This design was run with modified .lib files in place of the original ASAP7 PDK's. Gate delays, capacitances and power were changed (see the excerpt below), so these are not the results of the original ASAP7. The PDK's .lef, .gds and wire RC files are unchanged.

===== src/rtl/grover_measure.sv =====
// Measurement stage for a Grover search engine: scans eight Q1.6 amplitudes,
// reports the most probable index, its probability and the total probability.
module grover_measure #(
    parameter int NUM_SAMPLE     = 8,
    parameter int FIXEDPOINT_BIT = 8
) (
    input  logic                             clk,
    input  logic                             rst,
    input  logic                             in_valid,
    input  logic                             clear,
    input  logic [2:0]                       target_search,
    input  logic signed [FIXEDPOINT_BIT-1:0] a0,
    input  logic signed [FIXEDPOINT_BIT-1:0] a1,
    input  logic signed [FIXEDPOINT_BIT-1:0] a2,
    input  logic signed [FIXEDPOINT_BIT-1:0] a3,
    input  logic signed [FIXEDPOINT_BIT-1:0] a4,
    input  logic signed [FIXEDPOINT_BIT-1:0] a5,
    input  logic signed [FIXEDPOINT_BIT-1:0] a6,
    input  logic signed [FIXEDPOINT_BIT-1:0] a7,
    output logic                             busy,
    output logic                             result_valid,
    output logic [2:0]                       meas_idx,
    output logic [2*FIXEDPOINT_BIT-1:0]      meas_prob,
    output logic [2*FIXEDPOINT_BIT+1:0]      prob_sum,
    output logic                             hit,
    output logic [7:0]                       led
);

    localparam int SQ_W  = 2 * FIXEDPOINT_BIT;
    localparam int SUM_W = SQ_W + 2;
    localparam logic [2:0] LAST = 3'(NUM_SAMPLE - 1);

    typedef enum logic [1:0] {IDLE, SCAN, DONE} state_t;

    state_t state, next_state;

    logic                             prev_valid;
    logic                             trigger;
    logic [2:0]                       cnt;
    logic [2:0]                       tgt;
    logic signed [FIXEDPOINT_BIT-1:0] shadow [8];
    logic [SUM_W-1:0]                 acc_sum;
    logic [SQ_W-1:0]                  max_prob;
    logic [2:0]                       max_idx;

    logic signed [FIXEDPOINT_BIT-1:0] sample;
    logic signed [SQ_W-1:0]           ext;
    logic signed [SQ_W-1:0]           sq_s;
    logic [SQ_W-1:0]                  sq;
    logic [SUM_W-1:0]                 new_sum;
    logic                             take;
    logic [SQ_W-1:0]                  best_prob;
    logic [2:0]                       best_idx;

    assign trigger = in_valid & ~prev_valid;

    always_ff @(posedge clk or negedge rst) begin
        if (!rst) state <= IDLE;
        else      state <= next_state;
    end

    always_comb begin
        next_state = state;
        case (state)
            IDLE, DONE: if (trigger) next_state = SCAN;
            SCAN:       if (cnt == LAST) next_state = DONE;
            default:    next_state = IDLE;
        endcase
        if (clear) next_state = IDLE;
    end

    // Squares fit in SQ_W bits even for the most negative amplitude.
    always_comb begin
        sample    = shadow[cnt];
        ext       = SQ_W'(sample);
        sq_s      = ext * ext;
        sq        = sq_s;
        new_sum   = acc_sum + SUM_W'(sq);
        take      = sq > max_prob;
        best_prob = take ? sq  : max_prob;
        best_idx  = take ? cnt : max_idx;
    end

    always_ff @(posedge clk or negedge rst) begin
        if (!rst) begin
            prev_valid   <= 1'b0;
            cnt          <= '0;
            tgt          <= '0;
            acc_sum      <= '0;
            max_prob     <= '0;
            max_idx      <= '0;
            busy         <= 1'b0;
            result_valid <= 1'b0;
            meas_idx     <= '0;
            meas_prob    <= '0;
            prob_sum     <= '0;
            hit          <= 1'b0;
            for (int i = 0; i < 8; i++) shadow[i] <= '0;
        end else if (clear) begin
            prev_valid   <= 1'b0;
            cnt          <= '0;
            busy         <= 1'b0;
            result_valid <= 1'b0;
            hit          <= 1'b0;
        end else begin
            prev_valid <= in_valid;
            case (state)
                IDLE, DONE: begin
                    if (trigger) begin
                        shadow[0]    <= a0;
                        shadow[1]    <= a1;
                        shadow[2]    <= a2;
                        shadow[3]    <= a3;
                        shadow[4]    <= a4;
                        shadow[5]    <= a5;
                        shadow[6]    <= a6;
                        shadow[7]    <= a7;
                        tgt          <= target_search;
                        acc_sum      <= '0;
                        max_prob     <= '0;
                        max_idx      <= '0;
                        cnt          <= '0;
                        result_valid <= 1'b0;
                        hit          <= 1'b0;
                        busy         <= 1'b1;
                    end
                end
                SCAN: begin
                    acc_sum  <= new_sum;
                    max_prob <= best_prob;
                    max_idx  <= best_idx;
                    cnt      <= cnt + 3'd1;
                    if (cnt == LAST) begin
                        meas_idx     <= best_idx;
                        meas_prob    <= best_prob;
                        prob_sum     <= new_sum;
                        hit          <= (best_idx == tgt);
                        result_valid <= 1'b1;
                        busy         <= 1'b0;
                        cnt          <= '0;
                    end
                end
                default: ;
            endcase
        end
    end

    always_comb begin
        led = '0;
        if (result_valid) led[meas_idx] = 1'b1;
    end

endmodule


===== config.mk =====
export PLATFORM = asap7
export DESIGN_NAME = grover_measure
export DESIGN_NICKNAME = d
export VERILOG_FILES = /design/src/rtl/grover_measure.sv
export SDC_FILE = /design/constraint.sdc
export NUM_CORES = 1
export LEC_CHECK = 0
export ABC_AREA = 1
export BC_NLDM_LIB_FILES = /design/modified/asap7sc7p5t_AO_RVT_FF_nldm_211120.lib /design/modified/asap7sc7p5t_INVBUF_RVT_FF_nldm_220122.lib /design/modified/asap7sc7p5t_OA_RVT_FF_nldm_211120.lib /design/modified/asap7sc7p5t_SIMPLE_RVT_FF_nldm_211120.lib /design/modified/asap7sc7p5t_SEQ_RVT_FF_nldm_220123.lib
export BUFFER_PORTS_ARGS = -buffer_cell BUFx2_ASAP7_75t_R
export CAP_MARGIN = 20
export CELL_PAD_IN_SITES_DETAIL_PLACEMENT = 0
export CELL_PAD_IN_SITES_GLOBAL_PLACEMENT = 2
export CORE_MARGIN = 2.5
export CORE_UTILIZATION = 44
export CORNER = BC
export DETAILED_ROUTE_END_ITERATION = 7
export PLACE_DENSITY = 0.91
export RECOVER_POWER = 50
export SYNTH_ARGS = -nofsm -noshare
export SYNTH_HDL_FRONTEND = slang
export SYNTH_SLANG_ARGS = --single-unit

===== constraint.sdc =====
# times in ps, capacitances in fF
create_clock -name clk -period 1120 [get_ports clk]
set_input_delay 56 -clock clk [delete_from_list [all_inputs] [get_ports clk]]
set_output_delay 56 -clock clk [all_outputs]
set_load 0.5 [all_outputs]

===== asap7_excerpts/config.mk =====
# From asap7/config.mk (excerpt)
# The design's config.mk overrides what is set with ?=.
export DONT_USE_CELLS          = *x1p*_ASAP7* *xp*_ASAP7*
export DONT_USE_CELLS          += SDF* ICG*
export IO_PLACER_H             ?= M4
export IO_PLACER_V             ?= M5
export PLACE_DENSITY ?= 0.60
export MIN_ROUTING_LAYER       ?= M2
export MIN_CLK_ROUTING_LAYER   ?= M4
export MAX_ROUTING_LAYER       ?= M7

===== asap7_excerpts/tech.lef =====
# From asap7/lef/asap7_tech_1x_201209.lef (excerpt)
LAYER M2
  TYPE ROUTING ;
  DIRECTION HORIZONTAL ;
  WIDTH 0.018 ;
  PITCH 0.045 0.036 ;
END M2
LAYER M3
  TYPE ROUTING ;
  DIRECTION VERTICAL ;
  PITCH 0.036 ;
  WIDTH 0.018 ;
END M3
LAYER M4
  TYPE ROUTING ;
  DIRECTION HORIZONTAL ;
  PITCH 0.048 ;
  WIDTH 0.024 ;
END M4
LAYER M5
  TYPE ROUTING ;
  DIRECTION VERTICAL ;
  PITCH 0.048 ;
  WIDTH 0.024 ;
END M5
LAYER M6
  TYPE ROUTING ;
  DIRECTION HORIZONTAL ;
  PITCH 0.064 ;
  WIDTH 0.032 ;
END M6
LAYER M7
  TYPE ROUTING ;
  DIRECTION VERTICAL ;
  PITCH 0.064 ;
  WIDTH 0.032 ;
  TYPE ROUTING ;
  DIRECTION VERTICAL ;
END M7
# From asap7/lef/asap7sc7p5t_28_R_1x_220121a.lef (excerpt)
SITE asap7sc7p5t
  CLASS CORE ;
  SIZE 0.054 BY 0.270 ;
END asap7sc7p5t

===== asap7_excerpts/setRC.tcl =====
# From asap7/setRC.tcl (excerpt)
# kohm/um and fF/um, for estimates until the routed wires are extracted.
set_layer_rc -layer M2 -resistance 4.62311E-02 -capacitance 1.84542E-01
set_layer_rc -layer M3 -resistance 3.63251E-02 -capacitance 1.53955E-01
set_layer_rc -layer M4 -resistance 2.03083E-02 -capacitance 1.89434E-01
set_layer_rc -layer M5 -resistance 1.93005E-02 -capacitance 1.71593E-01
set_layer_rc -layer M6 -resistance 1.18619E-02 -capacitance 1.76146E-01
set_layer_rc -layer M7 -resistance 1.25311E-02 -capacitance 1.47030E-01
set_wire_rc -signal -resistance 3.23151E-02 -capacitance 1.73323E-01
set_wire_rc -clock -resistance 5.13971E-02 -capacitance 1.44549E-01

===== asap7_excerpts/modified/cells.lib =====
/* modified .lib: these are not the original PDK's values */
/* An excerpt, not the whole library; the values are the modified ones that the flow read. It holds,
   for a selection of cell families, the type with the most total area after synthesis (run 1). It
   also covers part of the worst setup path after synthesis (run 1). Some of that path's arcs have
   their delay table, with only the index points near the path's slews and loads. Of an arc's
   conditions, only those that set its delay on the path are kept. The other tables are samples, cut
   to their first index points. Units and nominal conditions, the same in each file, are given once.
   Everything else is left out. */
/* /design/modified/asap7sc7p5t_AO_RVT_FF_nldm_211120.lib (modified) */
library (asap7sc7p5t_AO_RVT_FF_nldm_211120) {
  delay_model : table_lookup;
  capacitive_load_unit (1,ff);
  leakage_power_unit : "1pW";
  time_unit : "1ps";
  voltage_unit : "1V";
  nom_voltage : 0.77;
  lu_table_template (delay_template_7x7_x1) {
    variable_1 : input_net_transition;
    variable_2 : total_output_net_capacitance;
  }
  power_lut_template (power_template_7x7_x1) {
    variable_1 : input_transition_time;
    variable_2 : total_output_net_capacitance;
  }
  cell (AO21x1_ASAP7_75t_R) {
    area : 0.08748;
    leakage_power () {
      value : 110.72;
    }
    pin (Y) {
      direction : output;
      function : "(A1 * A2) + (B)";
      max_capacitance : 46.08;
      timing () {
        related_pin : "B";
        timing_sense : positive_unate;
        timing_type : combinational;
        when : "(!A1 * A2)";
        cell_rise (delay_template_7x7_x1) {
          index_1 ("5, 10, 20");
          index_2 ("0.72, 1.44");
          values ( \
            "7.44696, 8.98394", \
            "8.5189, 10.0356", \
            "10.0464, 11.5945" \
          );
        }
      }
      internal_power () {
        related_pin : "B";
        when : "(!A1 * !A2)";
        rise_power (power_template_7x7_x1) {
          index_1 ("5, 10, 20");
          index_2 ("0.72, 1.44");
          values ( \
            "0.0921766, 0.096513", \
            "0.0877507, 0.091319", \
            "0.0851592, 0.0883937" \
          );
        }
      }
    }
    pin (A1) {
      direction : input;
      capacitance : 0.558007;
    }
    pin (A2) {
      direction : input;
      capacitance : 0.570756;
    }
    pin (B) {
      direction : input;
      capacitance : 0.571017;
    }
  }
}
/* /design/modified/asap7sc7p5t_INVBUF_RVT_FF_nldm_220122.lib (modified) */
library (asap7sc7p5t_INVBUF_RVT_FF_nldm_211120) {
  lu_table_template (delay_template_7x7_x1) {
    variable_1 : input_net_transition;
    variable_2 : total_output_net_capacitance;
  }
  cell (BUFx2_ASAP7_75t_R) {
    area : 0.0729;
    leakage_power () {
      value : 119.161;
    }
    pin (Y) {
      direction : output;
      function : "A";
      max_capacitance : 92.16;
    }
    pin (A) {
      direction : input;
      capacitance : 0.513567;
    }
  }
  cell (BUFx6f_ASAP7_75t_R) {
    area : 0.1458;
    pin (Y) {
      direction : output;
      function : "A";
      max_capacitance : 184.32;
      timing () {
        related_pin : "A";
        timing_sense : positive_unate;
        timing_type : combinational;
        cell_fall (delay_template_7x7_x1) {
          index_1 ("5, 10, 20");
          index_2 ("5.76, 11.52");
          values ( \
            "8.37459, 10.1012", \
            "9.43998, 11.1794", \
            "11.3934, 13.1009" \
          );
        }
      }
    }
    pin (A) {
      direction : input;
      capacitance : 1.18651;
    }
  }
  cell (INVx1_ASAP7_75t_R) {
    area : 0.04374;
    leakage_power () {
      value : 42.7272;
    }
    pin (Y) {
      direction : output;
      function : "!A";
      max_capacitance : 46.08;
      timing () {
        related_pin : "A";
        timing_sense : negative_unate;
        timing_type : combinational;
        cell_rise (delay_template_7x7_x1) {
          index_1 ("10, 20, 40");
          index_2 ("5.76, 11.52, 23.04");
          values ( \
            "17.1596, 29.9791, 55.574", \
            "20.1262, 32.9049, 58.4402", \
            "26.0173, 38.9986, 64.636" \
          );
        }
      }
    }
    pin (A) {
      direction : input;
      capacitance : 0.786273;
    }
  }
}
/* /design/modified/asap7sc7p5t_OA_RVT_FF_nldm_211120.lib (modified) */
library (asap7sc7p5t_OA_RVT_FF_nldm_211120) {
  lu_table_template (delay_template_7x7_x1) {
    variable_1 : input_net_transition;
    variable_2 : total_output_net_capacitance;
  }
  cell (OAI21x1_ASAP7_75t_R) {
    area : 0.11664;
    leakage_power () {
      value : 150.182;
    }
    pin (Y) {
      direction : output;
      function : "(!A1 * !A2) + (!B)";
      max_capacitance : 46.08;
      timing () {
        related_pin : "A1";
        timing_sense : negative_unate;
        timing_type : combinational;
        cell_rise (delay_template_7x7_x1) {
          index_1 ("5, 10");
          index_2 ("0.72, 1.44");
          values ( \
            "5.03191, 6.29643", \
            "6.02548, 7.27016" \
          );
        }
      }
    }
    pin (A1) {
      direction : input;
      capacitance : 1.38792;
    }
    pin (A2) {
      direction : input;
      capacitance : 1.20839;
    }
    pin (B) {
      direction : input;
      capacitance : 1.54436;
    }
  }
}
/* /design/modified/asap7sc7p5t_SIMPLE_RVT_FF_nldm_211120.lib (modified) */
library (asap7sc7p5t_SIMPLE_RVT_FF_nldm_250407) {
  lu_table_template (delay_template_7x7) {
    variable_1 : input_net_transition;
    variable_2 : total_output_net_capacitance;
  }
  power_lut_template (power_template_7x7) {
    variable_1 : input_transition_time;
    variable_2 : total_output_net_capacitance;
  }
  cell (AND2x2_ASAP7_75t_R) {
    area : 0.08748;
    cell_leakage_power : 130.687;
    leakage_power () {
      value : 130.687;
    }
    pin (Y) {
      direction : output;
      function : "(A * B)";
      max_capacitance : 92.16;
      timing () {
        related_pin : "A";
        timing_sense : positive_unate;
        timing_type : combinational;
        cell_rise (delay_template_7x7) {
          index_1 ("5, 10");
          index_2 ("1.44, 2.88");
          values ( \
            "13.9268, 16.3115", \
            "14.8564, 17.2388" \
          );
        }
      }
    }
    pin (A) {
      direction : input;
      capacitance : 0.582493;
    }
    pin (B) {
      direction : input;
      capacitance : 0.594321;
    }
  }
  cell (FAx1_ASAP7_75t_R) {
    area : 0.20412;
    cell_leakage_power : 244.322;
    leakage_power () {
      value : 244.322;
    }
    pin (CON) {
      direction : output;
      function : "(!A * !B) + (!A * !CI) + (!B * !CI)";
      max_capacitance : 46.08;
      timing () {
        related_pin : "A";
        timing_sense : negative_unate;
        timing_type : combinational;
        when : "(B * !CI)";
        cell_rise (delay_template_7x7) {
          index_1 ("10, 20");
          index_2 ("1.44, 2.88");
          values ( \
            "14.9705, 20.8197", \
            "16.9028, 22.7666" \
          );
        }
      }
    }
    pin (SN) {
      direction : output;
      function : "(A * B * !CI) + (A * !B * CI) + (!A * B * CI) + (!A * !B * !CI)";
      max_capacitance : 46.08;
    }
    pin (A) {
      direction : input;
      capacitance : 1.92068;
    }
    pin (B) {
      direction : input;
      capacitance : 2.10746;
    }
    pin (CI) {
      direction : input;
      capacitance : 1.55221;
    }
  }
  cell (NAND2x1_ASAP7_75t_R) {
    area : 0.08748;
    cell_leakage_power : 88.3576;
    leakage_power () {
      value : 88.3576;
    }
    pin (Y) {
      direction : output;
      function : "(!A) + (!B)";
      max_capacitance : 46.08;
      timing () {
        related_pin : "A";
        timing_sense : negative_unate;
        timing_type : combinational;
        cell_fall (delay_template_7x7) {
          index_1 ("5, 10, 20, 40");
          index_2 ("1.44, 2.88, 5.76");
          values ( \
            "4.87507, 6.87065, 10.8205", \
            "5.57055, 7.59288, 11.5641", \
            "6.49552, 8.80382, 12.9291", \
            "7.74608, 10.528, 15.2371" \
          );
        }
      }
    }
    pin (A) {
      direction : input;
      capacitance : 1.2732;
    }
    pin (B) {
      direction : input;
      capacitance : 1.27505;
    }
  }
  cell (NOR2x1_ASAP7_75t_R) {
    area : 0.08748;
    cell_leakage_power : 39.9094;
    leakage_power () {
      value : 39.9094;
    }
    pin (Y) {
      direction : output;
      function : "(!A * !B)";
      max_capacitance : 46.08;
      timing () {
        related_pin : "A";
        timing_sense : negative_unate;
        timing_type : combinational;
        cell_rise (delay_template_7x7) {
          index_1 ("5, 10");
          index_2 ("0.72, 1.44");
          values ( \
            "4.8051, 6.14292", \
            "5.6682, 7.04872" \
          );
        }
      }
      internal_power () {
        related_pin : "B";
        rise_power (power_template_7x7) {
          index_1 ("5, 10");
          index_2 ("0.72, 1.44, 2.88");
          values ( \
            "0.501188, 0.512771, 0.522086", \
            "0.488311, 0.497916, 0.510574" \
          );
        }
      }
    }
    pin (A) {
      direction : input;
      capacitance : 0.969602;
    }
    pin (B) {
      direction : input;
      capacitance : 0.982729;
    }
  }
  cell (OR4x1_ASAP7_75t_R) {
    area : 0.10206;
    cell_leakage_power : 97.6548;
    leakage_power () {
      value : 97.6548;
    }
    pin (Y) {
      direction : output;
      function : "(A) + (B) + (C) + (D)";
      max_capacitance : 46.08;
      timing () {
        related_pin : "C";
        timing_sense : positive_unate;
        timing_type : combinational;
        cell_fall (delay_template_7x7) {
          index_1 ("20, 40, 80");
          index_2 ("0.72, 1.44, 2.88");
          values ( \
            "22.6905, 25.0403, 28.9025", \
            "25.1302, 27.5687, 31.4793", \
            "28.9394, 31.4413, 35.4786" \
          );
        }
      }
    }
    pin (A) {
      direction : input;
      capacitance : 0.65693;
    }
    pin (B) {
      direction : input;
      capacitance : 0.613645;
    }
    pin (C) {
      direction : input;
      capacitance : 0.612334;
    }
    pin (D) {
      direction : input;
      capacitance : 0.630443;
    }
  }
  cell (TIEHIx1_ASAP7_75t_R) {
    area : 0.04374;
    cell_leakage_power : 0.761064;
    leakage_power () {
      value : 0.761064;
    }
    pin (H) {
      direction : output;
      function : "1";
    }
  }
  cell (XOR2x2_ASAP7_75t_R) {
    area : 0.16038;
    cell_leakage_power : 195.573;
    leakage_power () {
      value : 195.573;
    }
    pin (Y) {
      direction : output;
      function : "(A * !B) + (!A * B)";
      max_capacitance : 92.16;
      timing () {
        related_pin : "A";
        timing_sense : negative_unate;
        timing_type : combinational;
        when : "B";
        cell_fall (delay_template_7x7) {
          index_1 ("5, 10");
          index_2 ("1.44, 2.88");
          values ( \
            "10.3375, 11.498", \
            "11.074, 12.2372" \
          );
        }
      }
    }
    pin (A) {
      direction : input;
      capacitance : 0.936076;
    }
    pin (B) {
      direction : input;
      capacitance : 1.01684;
    }
  }
}
/* /design/modified/asap7sc7p5t_SEQ_RVT_FF_nldm_220123.lib (modified) */
library (asap7sc7p5t_SEQ_RVT_FF_nldm_220123) {
  lu_table_template (delay_template_7x7) {
    variable_1 : input_net_transition;
    variable_2 : total_output_net_capacitance;
  }
  power_lut_template (passive_power_template_7x1) {
    variable_1 : input_transition_time;
  }
  cell (DFFASRHQNx1_ASAP7_75t_R) {
    area : 0.37908;
    leakage_power () {
      value : 341.301;
    }
    pin (QN) {
      direction : output;
      function : "IQN";
      max_capacitance : 46.08;
      timing () {
        related_pin : "CLK";
        timing_sense : non_unate;
        timing_type : rising_edge;
        cell_fall (delay_template_7x7) {
          index_1 ("5, 10, 20");
          index_2 ("0.72, 1.44");
          values ( \
            "23.0091, 25.4776", \
            "23.9744, 26.4461", \
            "25.7398, 28.2076" \
          );
        }
      }
    }
    pin (CLK) {
      direction : input;
      capacitance : 0.49812;
      internal_power () {
        when : "(!D * !RESETN * !SETN * !QN)";
        rise_power (passive_power_template_7x1) {
          index_1 ("5, 10, 20");
          values ( \
            "0.32112, 0.316474, 0.311973" \
          );
        }
      }
    }
    pin (D) {
      direction : input;
      capacitance : 0.617195;
    }
    pin (RESETN) {
      direction : input;
      capacitance : 0.79488;
    }
    pin (SETN) {
      direction : input;
      capacitance : 1.15282;
    }
    ff (IQN,IQNN) {
      clear : "!SETN";
      clocked_on : "CLK";
      next_state : "!D";
      preset : "!RESETN";
    }
  }
}

The following results are with the modified .lib, not the original.
Yosys cells after proc, flatten, opt, wreduce, memory -nomap -nowiden
Cells that the tools add are included.
{"block": "op_classes", "add_sub_neg": 2, "n_mul": 1, "magnitude_cmp": 4, "n_eq_ne": 7, "muxes": 33, "bitwise_logic": 4, "n_reduce_logical": 11}
{"op": "case mux 18 bit (2 select lines)", "count": 1}
{"op": "two-way mux 16 bit", "count": 2}
{"op": "case mux 16 bit (2 select lines)", "count": 1}
{"op": "binary-select mux 8 bit (select 3 bit)", "count": 1}
{"op": "two-way mux 8 bit", "count": 3}
{"op": "adder 18 x 16 -> 18 bit", "count": 1}
{"op": "two-way mux 18 bit", "count": 1}
{"op": "> comparator 16 bit", "count": 1}
{"op": "multiplier 8 x 8 -> 16 bit", "count": 1}
{"op": "two-way mux 3 bit", "count": 4}
{"op": "case mux 3 bit (2 select lines)", "count": 2}
{"op": "AND reduction 3 bit", "count": 4}
{"op": "two-way mux 1 bit", "count": 10}
{"op": "two-way mux 2 bit", "count": 3}
{"op": "!= test 3 bit, second input constant", "count": 2}
{"op": "case mux 1 bit (2 select lines)", "count": 3}
{"op": "greater-or-equal comparator 4 bit, second input constant", "count": 1}
{"op": "< comparator 3 x 4 -> 1 bit, second input constant", "count": 1}
{"op": "inverter 3 -> 4 bit", "count": 1}
{"op": "case mux 2 bit (2 select lines)", "count": 1}
{"op": "AND reduction 2 bit", "count": 2}
{"op": "adder 3 x 1 -> 3 bit, second input constant", "count": 1}
{"op": "demux 1 bit (select 3 bit)", "count": 1}
{"op": "== test 3 bit", "count": 1}
{"op": "other kinds (12)", "count": 13}
{"block": "totals", "ff_bits": 150, "input_bits": 71, "output_inout_bits": 48, "word_cells": 83}

Logic depth before layout (Yosys ltp)
Gate-level depths: netlist (run 1).
{"block": "logic_depth", "depth_word": 11, "mapped_depth": 42, "depth_no_buf": 38}

Worst setup path before layout (run 1)
OpenSTA, ideal clock, no wires.
{"block": "synth_timing", "path_type": "flip-flop to flip-flop", "start": "register cnt[0]", "end": "register prob_sum[17]", "setup_time_ps": 9.2, "arrival_ps": 465.8, "slack_ps": 645.0, "stages_incl_launch_ff": 35, "period_less_slack_ps": 475.0, "path_cell_list": "DFFASRHQNx1 > BUFx6f > INVx6 > BUFx6f > BUFx6f > NOR2x1 > OA21x2 > OAI21x1 > NAND2x1 > INVx1 > NOR2x1 > FAx1 > INVx1 > FAx1 > INVx1 > FAx1 > INVx1 > FAx1 > INVx1 > AND2x2 > NOR2x1 > INVx1 > XOR2x2 > FAx1 > FAx1 > OR4x1 > OA211x2 > NOR2x1 > OAI22x1 > FAx1 > NAND2x1 > NOR2x1 > XOR2x2 > NOR2x1 > AO21x1"}
{"block": "synth_via", "elab_chain_len": 6, "word_cells_on_any_way": 8, "classes_between": "add/sub: 1; mul: 1; eq/ne: 1; mux: 3; bitwise: 1; reduce/logical: 1"}
{"element": "from (decl)", "line_no": "39", "rtl": "logic [2:0] cnt;"}
{"element": "from (signal assigned)", "line_no": "132", "rtl": "cnt <= cnt + 3'd1;"}
{"element": "inverter 3 -> 4 bit (not written as such)", "line_no": "74", "rtl": "sample = shadow[cnt];"}
{"element": "binary-select mux 8 bit (select 3 bit)", "line_no": "74"}
{"element": "two-way mux 8 bit (not written as such) (2 in a row)", "line_no": "74"}
{"element": "multiplier 8 x 8 -> 16 bit", "line_no": "76", "rtl": "sq_s = ext * ext;"}
{"element": "adder 18 x 16 -> 18 bit", "line_no": "78", "rtl": "new_sum = acc_sum + SUM_W'(sq);"}
{"element": "to (signal assigned)", "line_no": "136", "rtl": "prob_sum <= new_sum;"}
{"element": "to (decl)", "line_no": "24", "rtl": "output logic [2*FIXEDPOINT_BIT+1:0] prob_sum,"}
Parallel ways exist; a longest one is shown, timed or not. The select of a mux whose other input is x is not followed.
A chain may end at the register's enable or synchronous reset.

Worst setup path after layout (run 1)
{"block": "layout_timing", "start": "register cnt[0]", "end": "register hit"}
{"block": "layout_via", "elab_chain_len": 11, "word_cells_on_any_way": 14, "classes_between": "mul: 1; order compare: 1; eq/ne: 3; mux: 7; bitwise: 1; reduce/logical: 1"}
{"element": "inverter 3 -> 4 bit (not written as such)", "line_no": "74"}
{"element": "binary-select mux 8 bit (select 3 bit)", "line_no": "74"}
{"element": "two-way mux 8 bit (not written as such) (2 in a row)", "line_no": "74"}
{"element": "multiplier 8 x 8 -> 16 bit", "line_no": "76"}
{"element": "> comparator 16 bit", "line_no": "79", "rtl": "take = sq > max_prob;"}
{"element": "two-way mux 3 bit", "line_no": "81", "rtl": "best_idx = take ? cnt : max_idx;"}
{"element": "== test 3 bit", "line_no": "137", "rtl": "hit <= (best_idx == tgt);"}
{"element": "two-way mux 1 bit", "line_no": "133", "rtl": "if (cnt == LAST) begin"}
{"element": "case mux 1 bit (2 select lines)", "line_no": "107", "rtl": "case (state)"}
{"element": "two-way mux 1 bit", "line_no": "99", "rtl": "end else if (clear) begin"}
{"element": "to (signal assigned)", "line_no": "137"}
{"element": "to (decl)", "line_no": "25", "rtl": "output logic hit,"}
Parallel ways exist; a longest one is shown, timed or not. The select of a mux whose other input is x is not followed.

Use of the excerpt's cells after synthesis (run 1)
{"lib_cell": "DFFASRHQNx1", "count": 150, "area_um2": 56.862}
{"lib_cell": "NOR2x1", "count": 271, "area_um2": 23.707}
{"lib_cell": "AO21x1", "count": 117, "area_um2": 10.235}
{"lib_cell": "OAI21x1", "count": 70, "area_um2": 8.165}
{"lib_cell": "INVx1", "count": 181, "area_um2": 7.917}
{"lib_cell": "XOR2x2", "count": 47, "area_um2": 7.538}
{"lib_cell": "FAx1", "count": 28, "area_um2": 5.715}
{"lib_cell": "NAND2x1", "count": 54, "area_um2": 4.724}
{"lib_cell": "BUFx2", "count": 33, "area_um2": 2.406}
{"lib_cell": "AND2x2", "count": 20, "area_um2": 1.750}
{"lib_cell": "BUFx6f", "count": 9, "area_um2": 1.312}
{"lib_cell": "OR4x1", "count": 2, "area_um2": 0.204}
{"lib_cell": "TIEHIx1", "count": 1, "area_um2": 0.044}
{"lib_cell": "other types (28)", "count": 257, "area_um2": 33.417}
{"lib_cell": "total", "count": 1240, "area_um2": 163.996}

Slew, load and delay along the worst setup path after synthesis (run 1)
OpenSTA, ideal clock, no wires.
{"block": "synth_path_start", "path_type": "flip-flop to flip-flop", "launch_clock_arrival_ps": 0.0}
{"lib_cell": "DFFASRHQNx1", "pins": "CLK->QN", "edge_in_out": "rise->fall", "in_slew_ps": 0.0, "load_fF": 1.18, "cell_delay_ps": 23.6}
{"lib_cell": "BUFx6f", "pins": "A->Y", "edge_in_out": "fall->fall", "in_slew_ps": 10.9, "load_fF": 9.74, "cell_delay_ps": 10.8}
{"lib_cell": "INVx6", "pins": "A->Y", "edge_in_out": "fall->rise", "in_slew_ps": 7.4, "load_fF": 8.43, "cell_delay_ps": 6.6}
{"lib_cell": "BUFx6f", "pins": "A->Y", "edge_in_out": "rise->rise", "in_slew_ps": 9.1, "load_fF": 10.03, "cell_delay_ps": 10.3}
{"lib_cell": "BUFx6f", "pins": "A->Y", "edge_in_out": "rise->rise", "in_slew_ps": 8.5, "load_fF": 9.36, "cell_delay_ps": 9.9}
{"lib_cell": "NOR2x1", "pins": "B->Y", "edge_in_out": "rise->fall", "in_slew_ps": 8.0, "load_fF": 0.69, "cell_delay_ps": 4.5}
{"lib_cell": "OA21x2", "pins": "A1->Y", "edge_in_out": "fall->fall", "in_slew_ps": 6.7, "load_fF": 1.37, "cell_delay_ps": 11.4}
{"lib_cell": "OAI21x1", "pins": "A1->Y", "edge_in_out": "fall->rise", "in_slew_ps": 5.2, "load_fF": 1.27, "cell_delay_ps": 6.1}
{"lib_cell": "NAND2x1", "pins": "A->Y", "edge_in_out": "rise->fall", "in_slew_ps": 8.7, "load_fF": 5.11, "cell_delay_ps": 10.5}
{"lib_cell": "INVx1", "pins": "A->Y", "edge_in_out": "fall->rise", "in_slew_ps": 17.4, "load_fF": 6.42, "cell_delay_ps": 20.8}
{"lib_cell": "NOR2x1", "pins": "B->Y", "edge_in_out": "rise->fall", "in_slew_ps": 34.4, "load_fF": 4.13, "cell_delay_ps": 15.6}
{"lib_cell": "FAx1", "pins": "A->CON", "edge_in_out": "fall->rise", "in_slew_ps": 19.3, "load_fF": 1.80, "cell_delay_ps": 18.3}
{"lib_cell": "(+13 left out)"}
{"lib_cell": "FAx1", "pins": "B->CON", "edge_in_out": "fall->rise", "in_slew_ps": 7.8, "load_fF": 2.34, "cell_delay_ps": 18.9}
{"lib_cell": "FAx1", "pins": "CI->CON", "edge_in_out": "rise->fall", "in_slew_ps": 33.0, "load_fF": 1.62, "cell_delay_ps": 17.6}
{"lib_cell": "OR4x1", "pins": "C->Y", "edge_in_out": "fall->fall", "in_slew_ps": 23.5, "load_fF": 0.48, "cell_delay_ps": 22.3}
{"lib_cell": "OA211x2", "pins": "B->Y", "edge_in_out": "fall->fall", "in_slew_ps": 7.2, "load_fF": 1.92, "cell_delay_ps": 18.0}
{"lib_cell": "NOR2x1", "pins": "B->Y", "edge_in_out": "fall->rise", "in_slew_ps": 8.2, "load_fF": 1.32, "cell_delay_ps": 6.0}
{"lib_cell": "OAI22x1", "pins": "A1->Y", "edge_in_out": "rise->fall", "in_slew_ps": 8.4, "load_fF": 1.55, "cell_delay_ps": 6.6}
{"lib_cell": "FAx1", "pins": "CI->CON", "edge_in_out": "fall->rise", "in_slew_ps": 9.3, "load_fF": 2.23, "cell_delay_ps": 17.7}
{"lib_cell": "NAND2x1", "pins": "A->Y", "edge_in_out": "rise->fall", "in_slew_ps": 32.1, "load_fF": 1.92, "cell_delay_ps": 8.1}
{"lib_cell": "NOR2x1", "pins": "B->Y", "edge_in_out": "fall->rise", "in_slew_ps": 10.0, "load_fF": 0.86, "cell_delay_ps": 5.4}
{"lib_cell": "XOR2x2", "pins": "A->Y", "edge_in_out": "rise->fall", "in_slew_ps": 7.1, "load_fF": 2.35, "cell_delay_ps": 11.4}
{"lib_cell": "NOR2x1", "pins": "A->Y", "edge_in_out": "fall->rise", "in_slew_ps": 5.8, "load_fF": 0.56, "cell_delay_ps": 4.7}
{"lib_cell": "AO21x1", "pins": "B->Y", "edge_in_out": "rise->rise", "in_slew_ps": 6.5, "load_fF": 0.62, "cell_delay_ps": 7.5}
{"block": "synth_capture", "arrival_ps": 465.8, "t_required_ps": 1110.8, "slack_ps": 645.0}

The following results are with the modified .lib, not the original.
==> flow_summary_export.csv, run 1 <==
group,metric,value,unit
run_status,status,"finished with violations",
run_status,violations,"capacitance limit, slew limit",
timing,setup_tns,0,ps
yosys,synth-seq-cells,150,
die,io_pins,119,
cts,htreeDepth,4,
critical_path,worstPathArrival,653,ps
cts,hold_buffers,0,
final_layout,antenna_cells,0,
route,drtAntennaViolNets,0,
yosys,syn_area,164,µm²
critical_path,start_kind,"flip-flop",
die,fp.dieW,24.3,µm
yosys,synth.distinct_cells,41,
run,maxCapViolations,1,
die,die_h,24.3,µm
global_route,first_global_vias,10117,
critical_path,crit_slowest_cell,"DFFASRHQNx1",
route,vias_per_cell,6.57,
critical_path,cpPeakStageDelay,61,ps
critical_path,crit_family,"compound AO/OA/AOI/OAI gates",
final_layout,layout_common_cells,"271 x NOR2x1, 181 x INVx1, 150 x DFFASRHQNx1, 150 x TIEHIx1, 120 x BUFx2",
cts,clockBufferDepth,2,
timing,drv_slew,38,
die,dieArea,591,µm²
die,rows,70,
yosys,synth_fa_ha_area_share,4.21,%
placement,globalplace.congestion,0.566,
yosys,syn_area_per_cell,0.132,µm²
final_layout,fillers,2051,
hold_path,hold_path.class,"input pin to asynchronous set/reset pin",
critical_path,end_kind,"flip-flop",
yosys,synth_compound_area_share,21.9,%
cts,cts_num_sinks,150,
cts,cts_tree,"done",
route,drt_iter0_markers,352,
final_layout,drive_above_1_share,22.3,%
timing,layout_min_cycle_time,626,ps
final_layout,regArea,56.9,µm²
route,routed_wl,3370,µm
final_layout,syn_to_final_growth,12.0,%
yosys,synth_xor_xnor_area_share,6.01,%
global_route,grt_pass1_wl,5410,µm
placement,pre_cts_slack,504,ps
route,vias,10716,
final_layout,mostFrequentLayoutCell,"NOR2x1",
final_layout,post-route-util,50.6,%
cts,numCtsBuffers,17,
timing,setup_slack,494,ps
timing,finClkSkew,3.43,ps
final_layout,finalNonFillerCells,1632,
critical_path,crit_fanout,39,
timing,max-slew-margin-rel,-13.3,%
yosys,postSynthCellCount,1240,
cts,path_clk_slew,9,ps
global_route,grt_max_degree,122,
critical_path,required,1147,ps
route,m4WireLength,344,µm
placement,dpl.hpwl,2610,µm
die,start_util,45.1,%
timing,finalCritPeriodShare,55.9,%
final_layout,multi_input_area,92.6,µm²
timing,setup_viol_count_final,0,
critical_path,worstSetupPathType,"flip-flop to flip-flop",
route,post_drt_wl_per_cell,2.06,µm
die,design.core.area,363,µm²
timing,rsz0062_at_grt,"false",
yosys,yosysSeqAreaShare,34.7,%
yosys,ys_warn_count,1,
critical_path,path_buf_inv,8,
cts,cts_setup_buffers,0,
route,first_pass_iters,4,
timing,tightest_slew,363,ps
placement,port_buffers,118,
timing,hold_viol,0,
yosys,synth-simple-area-share,24.4,%
route,wl_m2,1270,µm
route,dr_wl_m3,1640,µm
global_route,grtUsageTotal,7.06,%
global_route,gr-total-overflow,0,
timing,timing.fmax,1.60,GHz
cts,clk_latency,39,ps
final_layout,fin_nets,1578,
placement,dp.cells,1599,
cts,ctsRootBufferMaster,"BUFx4",
yosys,synth_comb_area_leader,"simple AND/OR/NAND/NOR gates",
cts,post_cts_resized,0,
route,drc_errors,0,
==> worst reg2reg max path: cells and delay by family, from the launching register on <==
kind | cells | stage delay (ps)
adder cells (fa/ha/maj) | 4 | 104
AO/OA/AOI/OAI | 10 | 149
AND/OR/NAND/NOR | 12 | 151
XOR/XNOR | 2 | 25
buffers and inverters | 8 | 124
flip-flops | 1 | 61
==> kinds of logic (layout without fill, tap and decap cells) <==
group	Yosys count	in the layout
AND/OR/NAND/NOR	415	415
AO/OA/AOI/OAI	331	331
buffers and inverters	245	348
flip-flops	150	150
XOR/XNOR	61	61
adder cells (fa/ha/maj)	37	37
other	1	150
==> Yosys cell counts (all sizes together) <==
cell type,instances,share of area (%)
TIEHI,1,0.027
AO221,1,0.089
AOI21,48,3.4
OAI22,29,2.6
AND4,1,0.062
NAND2,59,3.3
AOI22,2,0.18
INV,190,5.2
OR4,2,0.12
AND3,10,0.53
BUF,55,3.6
AOI211,1,0.11
AO22,14,1.1
OA21,15,0.93
XOR2,50,4.9
AO32,8,0.57
AO21,138,7.5
DFFASRHQN,150,35
NOR3,14,1.4
OR2,1,0.053
XNOR2,11,1.1
NAND3,4,0.39
OAI21,70,5.0
NOR2,304,17
MAJ,9,0.72
OA211,5,0.36
FA,28,3.5
AND2,20,1.1
==> area by class of cell <==
type | count | area share [%]
inverters | 190 | 4.64
tie cells | 150 | 3.57
repair buffers | 126 | 5.25
clock inverters | 11 | 0.508
multi-input cells | 844 | 50.4
flip-flops and latches | 150 | 30.9
clock buffers | 21 | 2.44
well taps | 140 | 2.22
==> per-layer routing <==
metal  track usage, %  share of wire, %  vias up
M1                  -                 -     4194
M2               15.4                38     5974
M3               14.0                49      461
M4               3.30                10       87
M5               1.74               3.3        0
M6                  0                 0        0
M7                  0                 0        -
==> worst paths after layout <==
path	endpoint	cells past startpoint	from	slack, ps
worst min register to register	acc_sum[2]	1	acc_sum[2]	25
worst max register to register	hit	36	cnt[0]	494
worst min-delay path	meas_prob[14]	1	rst	25
min in group clk	acc_sum[2]	1	acc_sum[2]	25
max in group asynchronous	shadow[24]	3	rst	907
worst max-delay path	hit	36	cnt[0]	494
==> metrics by stage <==
stage	hold WS, ps	cell area, µm²
floorplan	22.9	171
global placement	23.6	178
detailed placement	24.5	178
CTS	22.4	184
global route	22.8	184
finish	24.7	184
==> registers in the layout, summed over array words and instances, names as in the netlist <==
signal / flops
meas_prob: 16
hit: 1
cnt: 3
meas_idx: 3
shadow: 64
prob_sum: 18
result_valid: 1
prev_valid: 1
busy: 1
max_prob: 16
acc_sum: 18
tgt: 3
state: 2
max_idx: 3
Power of run 1 is left out: the tool's default activity adds up to more than one toggle a clock period on the data nets, which glitch-free logic cannot reach.
==> inputs of run 2 (changes only) <==
CORE_UTILIZATION = 37   (was 44)
PLACE_DENSITY = 0.82   (was 0.91)
clock period = 500 ps   (was 1120 ps; I/O delays follow)
The following results are with the modified .lib, not the original.
==> run 2 against run 1 <==
Net effect:
- the run ends with slew limit unresolved
- sequential share of layout area down 2.2 points
- register-to-register slack lost 470 ps
- worst setup slack worse by 470 ps
- critical path depth down 2
- utilization is 5.3 points lower
- clock skew rose by 4.6 ps
- critical path type unchanged
==> flow_summary_export.csv, run 2 (synthesized netlist as in run 1, its figures left out) <==
group,metric,value,unit
timing,hold_viol,0,
cts,numCtsBuffers,17,
critical_path,crit_top_cell,"INVx1",
cts,cts_tree,"done",
final_layout,multi_input_area,93.0,µm²
final_layout,fillers,2259,
run,maxCapViolations,0,
route,vias_per_cell,6.28,
run_status,violations,"slew limit",
global_route,grt_use_m2,14.7,%
final_layout,drive_above_1_share,30.6,%
timing,max-slew-margin-rel,-7.93,%
timing,setup_slack,21.8,ps
hold_path,hold_path.class,"input pin to asynchronous set/reset pin",
final_layout,mostFrequentLayoutCell,"NOR2x1",
timing,rsz0062_at_grt,"true",
critical_path,start_kind,"flip-flop",
critical_path,crit_fanout,32,
placement,dpl.hpwl,2720,µm
critical_path,required,532,ps
final_layout,syn_to_final_growth,20.4,%
global_route,grtUsageTotal,6.50,%
critical_path,cpPeakStageDelay,28,ps
die,dieArea,679,µm²
placement,pre_cts_slack,7.29,ps
timing,layout_min_cycle_time,478,ps
global_route,m4_usage,2.88,%
critical_path,worstPathArrival,510,ps
die,die_h,26.1,µm
route,post_drt_wl_per_cell,1.98,µm
die,io_pins,119,
critical_path,end_kind,"flip-flop",
die,rows,77,
global_route,grt_max_degree,137,
final_layout,reg.largest.list,"shadow: 64 flops, acc_sum: 18 flops, prob_sum: 18 flops",
cts,clk_latency,44,ps
cts,htreeDepth,4,
critical_path,crit_slowest_cell,"DFFASRHQNx1",
global_route,top_usage_layer,"M2",
final_layout,largest_reg_flops,64,
die,fp.dieW,26.1,µm
route,routed_wl,3590,µm
final_layout,post-route-util,45.2,%
run_status,status,"finished with violations",
critical_path,worstSetupPathType,"flip-flop to flip-flop",
placement,port_buffers,118,
final_layout,regArea,56.9,µm²
global_route,gr-total-overflow,0,
route,vias,11406,
global_route,use_m3,12.6,%
final_layout,largest-register,"shadow",
cts,path_clk_slew,8,ps
route,drt_iter0_markers,339,
timing,finalCritPeriodShare,95.6,%
cts,ctsRootBufferMaster,"BUFx4",
global_route,grt_pass1_wl,5660,µm
cts,clockBufferDepth,2,
placement,globalplace.congestion,0.567,
cts,cts_num_sinks,150,
route,drc_errors,0,
timing,setup_viol_count_final,0,
route,first_pass_iters,4,
die,start_util,37.6,%
timing,finClkSkew,8.07,ps
final_layout,antenna_cells,0,
timing,drv_slew,33,
final_layout,layout_common_cells,"266 x NOR2x1, 255 x BUFx2, 180 x INVx1",
final_layout,fin_nets,1747,
timing,tightest_slew,345,ps
die,design.core.area,437,µm²
timing,timing.fmax,2.09,GHz
route,drtAntennaViolNets,0,
global_route,first_global_vias,10608,
[run 2: layout make-up]
cell class                      count  share of cell area, %
Clock inverter                      8                  0.325
Timing Repair Buffer              295                   11.5
Tap cell                          154                   2.27
Tie cell                          150                   3.32
Sequential cell                   150                   28.8
Clock buffer                       24                   2.38
Inverter                          190                   4.33
Multi-Input combinational cell    844                   47.1
[run 2: path summary, 6_finish.rpt]
check,start,to,slack [ps],depth (start not counted)
worst max-delay path,cnt[0],prob_sum[17],22,34
worst min-delay path,rst,max_prob[13],2,1
worst max register to register,cnt[0],prob_sum[17],22,34
worst min register to register,acc_sum[2],acc_sum[2],24,1
max in group asynchronous,rst,acc_sum[2],360,3
min in group clk,a1[2],shadow[50],4,3
[run 2: timing repair]
item,in CTS,in global routing
endpoints found under the setup margin,0,41
hold endpoints to repair,68,10
resized for setup,0,10
setup buffers,0,14
hold buffers,122,10
[run 2: routing by layer]
metal | vias up | routed length, µm
M7 | - | 0
M3 | 473 | 1750
M4 | 84 | 293
M5 | 0 | 106
M6 | 0 | 0
M1 | 4529 | -
M2 | 6320 | 1440
[run 2: stage by stage]
step | hold WS, ps | setup TNS [ps] | area, µm² | cells
6_report | 2.18 | 0 | 197 | 1815
3_5_place_dp | 23.7 | 0 | 181 | 1636
4_1_cts | 0.00933 | 0 | 195 | 1790
2_1_floorplan | 14.4 | 0 | 171 | 1389
5_1_grt | 0.0836 | -3.30 | 197 | 1815
3_3_place_gp | 23.3 | 0 | 181 | 1635
[run 2: worst max-delay path, delay by kind of cell, from the launching register on]
family | cells | cell delay (ps)
compound gates | 8 | 87
fa+ha+maj | 5 | 116
buf+inv | 9 | 83
simple gates | 9 | 90
xor+xnor | 3 | 43
flops | 1 | 28
Power of run 2 is left out for the same reason.
==> inputs of run 3 (changes only) <==
==> constraint.sdc (replaced) <==
# times in ps, capacitances in fF
create_clock -name clk -period 500 [get_ports clk]
set_input_delay 75 -clock clk [delete_from_list [all_inputs] [get_ports clk]]
set_output_delay 75 -clock clk [all_outputs]
set_load 0.5 [all_outputs]
The following results are with the modified .lib, not the original.
==> run 3 against run 2 <==
Net effect:
- the run ends with capacitance limit, slew limit unresolved
- register-to-register slack barely moved
- cell area shrank 5.8%
- worst hold slack improved by 22 ps
- sequential cell count stayed put
- sequential share of layout area increased by 1.8 points
- non-clock buffer count decreased by 137
- global-route usage down 0.14 points
- worst setup slack got worse by 0.89 ps
- clock skew fell by 4.8 ps
- utilization down 2.6 points
- via count shrank 5.5%
- highest routed layer unchanged
==> flow_summary_export.csv, run 3 (synthesized netlist as in run 1, its figures left out) <==
group,metric,value,unit
run_status,status,"finished with violations",
run_status,violations,"capacitance limit, slew limit",
placement,globalplace.congestion,0.569,
timing,finClkSkew,3.27,ps
hold_path,hp-start,"acc_sum[2]",
critical_path,crit_start,"cnt[0]",
timing,setup_slack,20.9,ps
final_layout,antenna_cells,0,
route,vias,10773,
final_layout,syn_to_final_growth,13.5,%
die,die_h,26.1,µm
timing,setup_viol_count_final,0,
timing,tightest_slew,358,ps
critical_path,ff2ff_setup_slack,21,ps
route,first_pass_iters,2,
critical_path,end_kind,"flip-flop",
final_layout,largest-register,"shadow",
placement,dpl.hpwl,2740,µm
cts,cts_tree,"done",
cts,path_clk_slew,7,ps
route,post_drt_wl_per_cell,2.06,µm
global_route,grt_max_degree,140,
cts,cts_num_sinks,150,
die,dieArea,679,µm²
global_route,grt_pass1_wl,5480,µm
route,drt_iter0_markers,254,
timing,drv_slew,60,
cts,ctsRootBufferMaster,"BUFx4",
hold_path,hold_path.class,"flip-flop to flip-flop",
cts,clockBufferDepth,2,
critical_path,required,529,ps
critical_path,crit_slowest_cell,"FAx1",
route,vias_per_cell,6.42,
run,maxCapViolations,1,
die,design.core.area,437,µm²
final_layout,largest_reg_flops,64,
timing,timing.fmax,2.09,GHz
critical_path,worstPathArrival,508,ps
global_route,gr-total-overflow,0,
critical_path,r2r-start,"cnt[0]",
final_layout,layout_common_cells,"271 x NOR2x1, 181 x INVx1, 150 x DFFASRHQNx1, 150 x TIEHIx1, 124 x BUFx2",
critical_path,crit_top_cell,"INVx1",
critical_path,cpPeakStageDelay,30,ps
critical_path,crit_fanout,22,
die,fp.dieW,26.1,µm
timing,finalCritPeriodShare,95.8,%
cts,numCtsBuffers,17,
critical_path,worstSetupPathType,"flip-flop to flip-flop",
die,rows,77,
timing,hold_viol,0,
route,routed_wl,3460,µm
cts,hold_buffers,0,
final_layout,mostFrequentLayoutCell,"NOR2x1",
placement,port_buffers,118,
placement,pre_cts_slack,11.5,ps
cts,clk_latency,40,ps
die,io_pins,119,
route,drc_errors,0,
die,start_util,37.6,%
final_layout,fin_nets,1610,
critical_path,start_kind,"flip-flop",
final_layout,drive_above_1_share,23.9,%
route,drtAntennaViolNets,0,
timing,max-slew-margin-rel,-12.0,%
global_route,grtUsageTotal,6.36,%
final_layout,reg.largest.list,"shadow: 64 flops, acc_sum: 18 flops, prob_sum: 18 flops",
timing,layout_min_cycle_time,479,ps
global_route,first_global_vias,10085,
cts,htreeDepth,4,
-- run 3: cell types whose count changed in the layout (fill, tap and decap cells not counted), sizes merged --
cell / previous run / this run
BUF: 319 / 178
INV: 198 / 201
-- run 3: per-stage QoR --
step / instance area [µm²] / utilization, % / hold slack (ps) / TNS [ps] / cells
after CTS: 186 / 42.5 / 23.6 / 0 / 1669
after floorplan: 171 / - / 22.9 / 0 / 1389
final: 186 / 42.6 / 23.7 / 0 / 1677
after global placement: 181 / 41.4 / 23.3 / 0 / 1637
after global routing: 186 / 42.6 / 24.7 / -0.651 / 1677
after detailed placement: 181 / 41.5 / 23.6 / 0 / 1638
-- run 3: final cells by class --
cell class	count	area (µm²)
Fill cell	2308	251
Sequential cell	150	56.9
Clock inverter	11	0.860
Tap cell	154	4.49
Tie cell	150	6.56
Multi-Input combinational cell	844	92.6
Inverter	190	8.53
Timing Repair Buffer	158	12.5
Clock buffer	20	3.67
-- run 3: repair_timing --
item / 4_1_cts / 5_1_grt
setup buffers: 0 / 8
endpoints found under the setup margin: 0 / 41
resized for setup: 0 / 6
-- run 3: worst paths after layout --
path / end / cells after the start
max in group asynchronous: meas_prob[11] / 3
worst max register to register: hit / 38
worst min-delay path: acc_sum[2] / 1
worst max-delay path: hit / 38
worst min register to register: acc_sum[2] / 1
min in group asynchronous: max_prob[14] / 1
-- run 3: metal layers --
metal  GRT usage (%)  routed length [µm]
M7                 0                   0
M4              3.34                 337
M5              1.95                 122
M3              11.8                1620
M6                 0                   0
M2              14.2                1380
-- run 3: worst max-delay path: cells and delay by family, from the launching register on --
| family | cells | cell delay (ps) |
|---|---|---|
| flip-flops | 1 | 25 |
| XOR/XNOR | 2 | 24 |
| AND/OR/NAND/NOR | 13 | 110 |
| buffers and inverters | 10 | 96 |
| AO/OA/AOI/OAI | 9 | 87 |
| adder cells (fa/ha/maj) | 4 | 102 |
Power of run 3 is left out for the same reason.
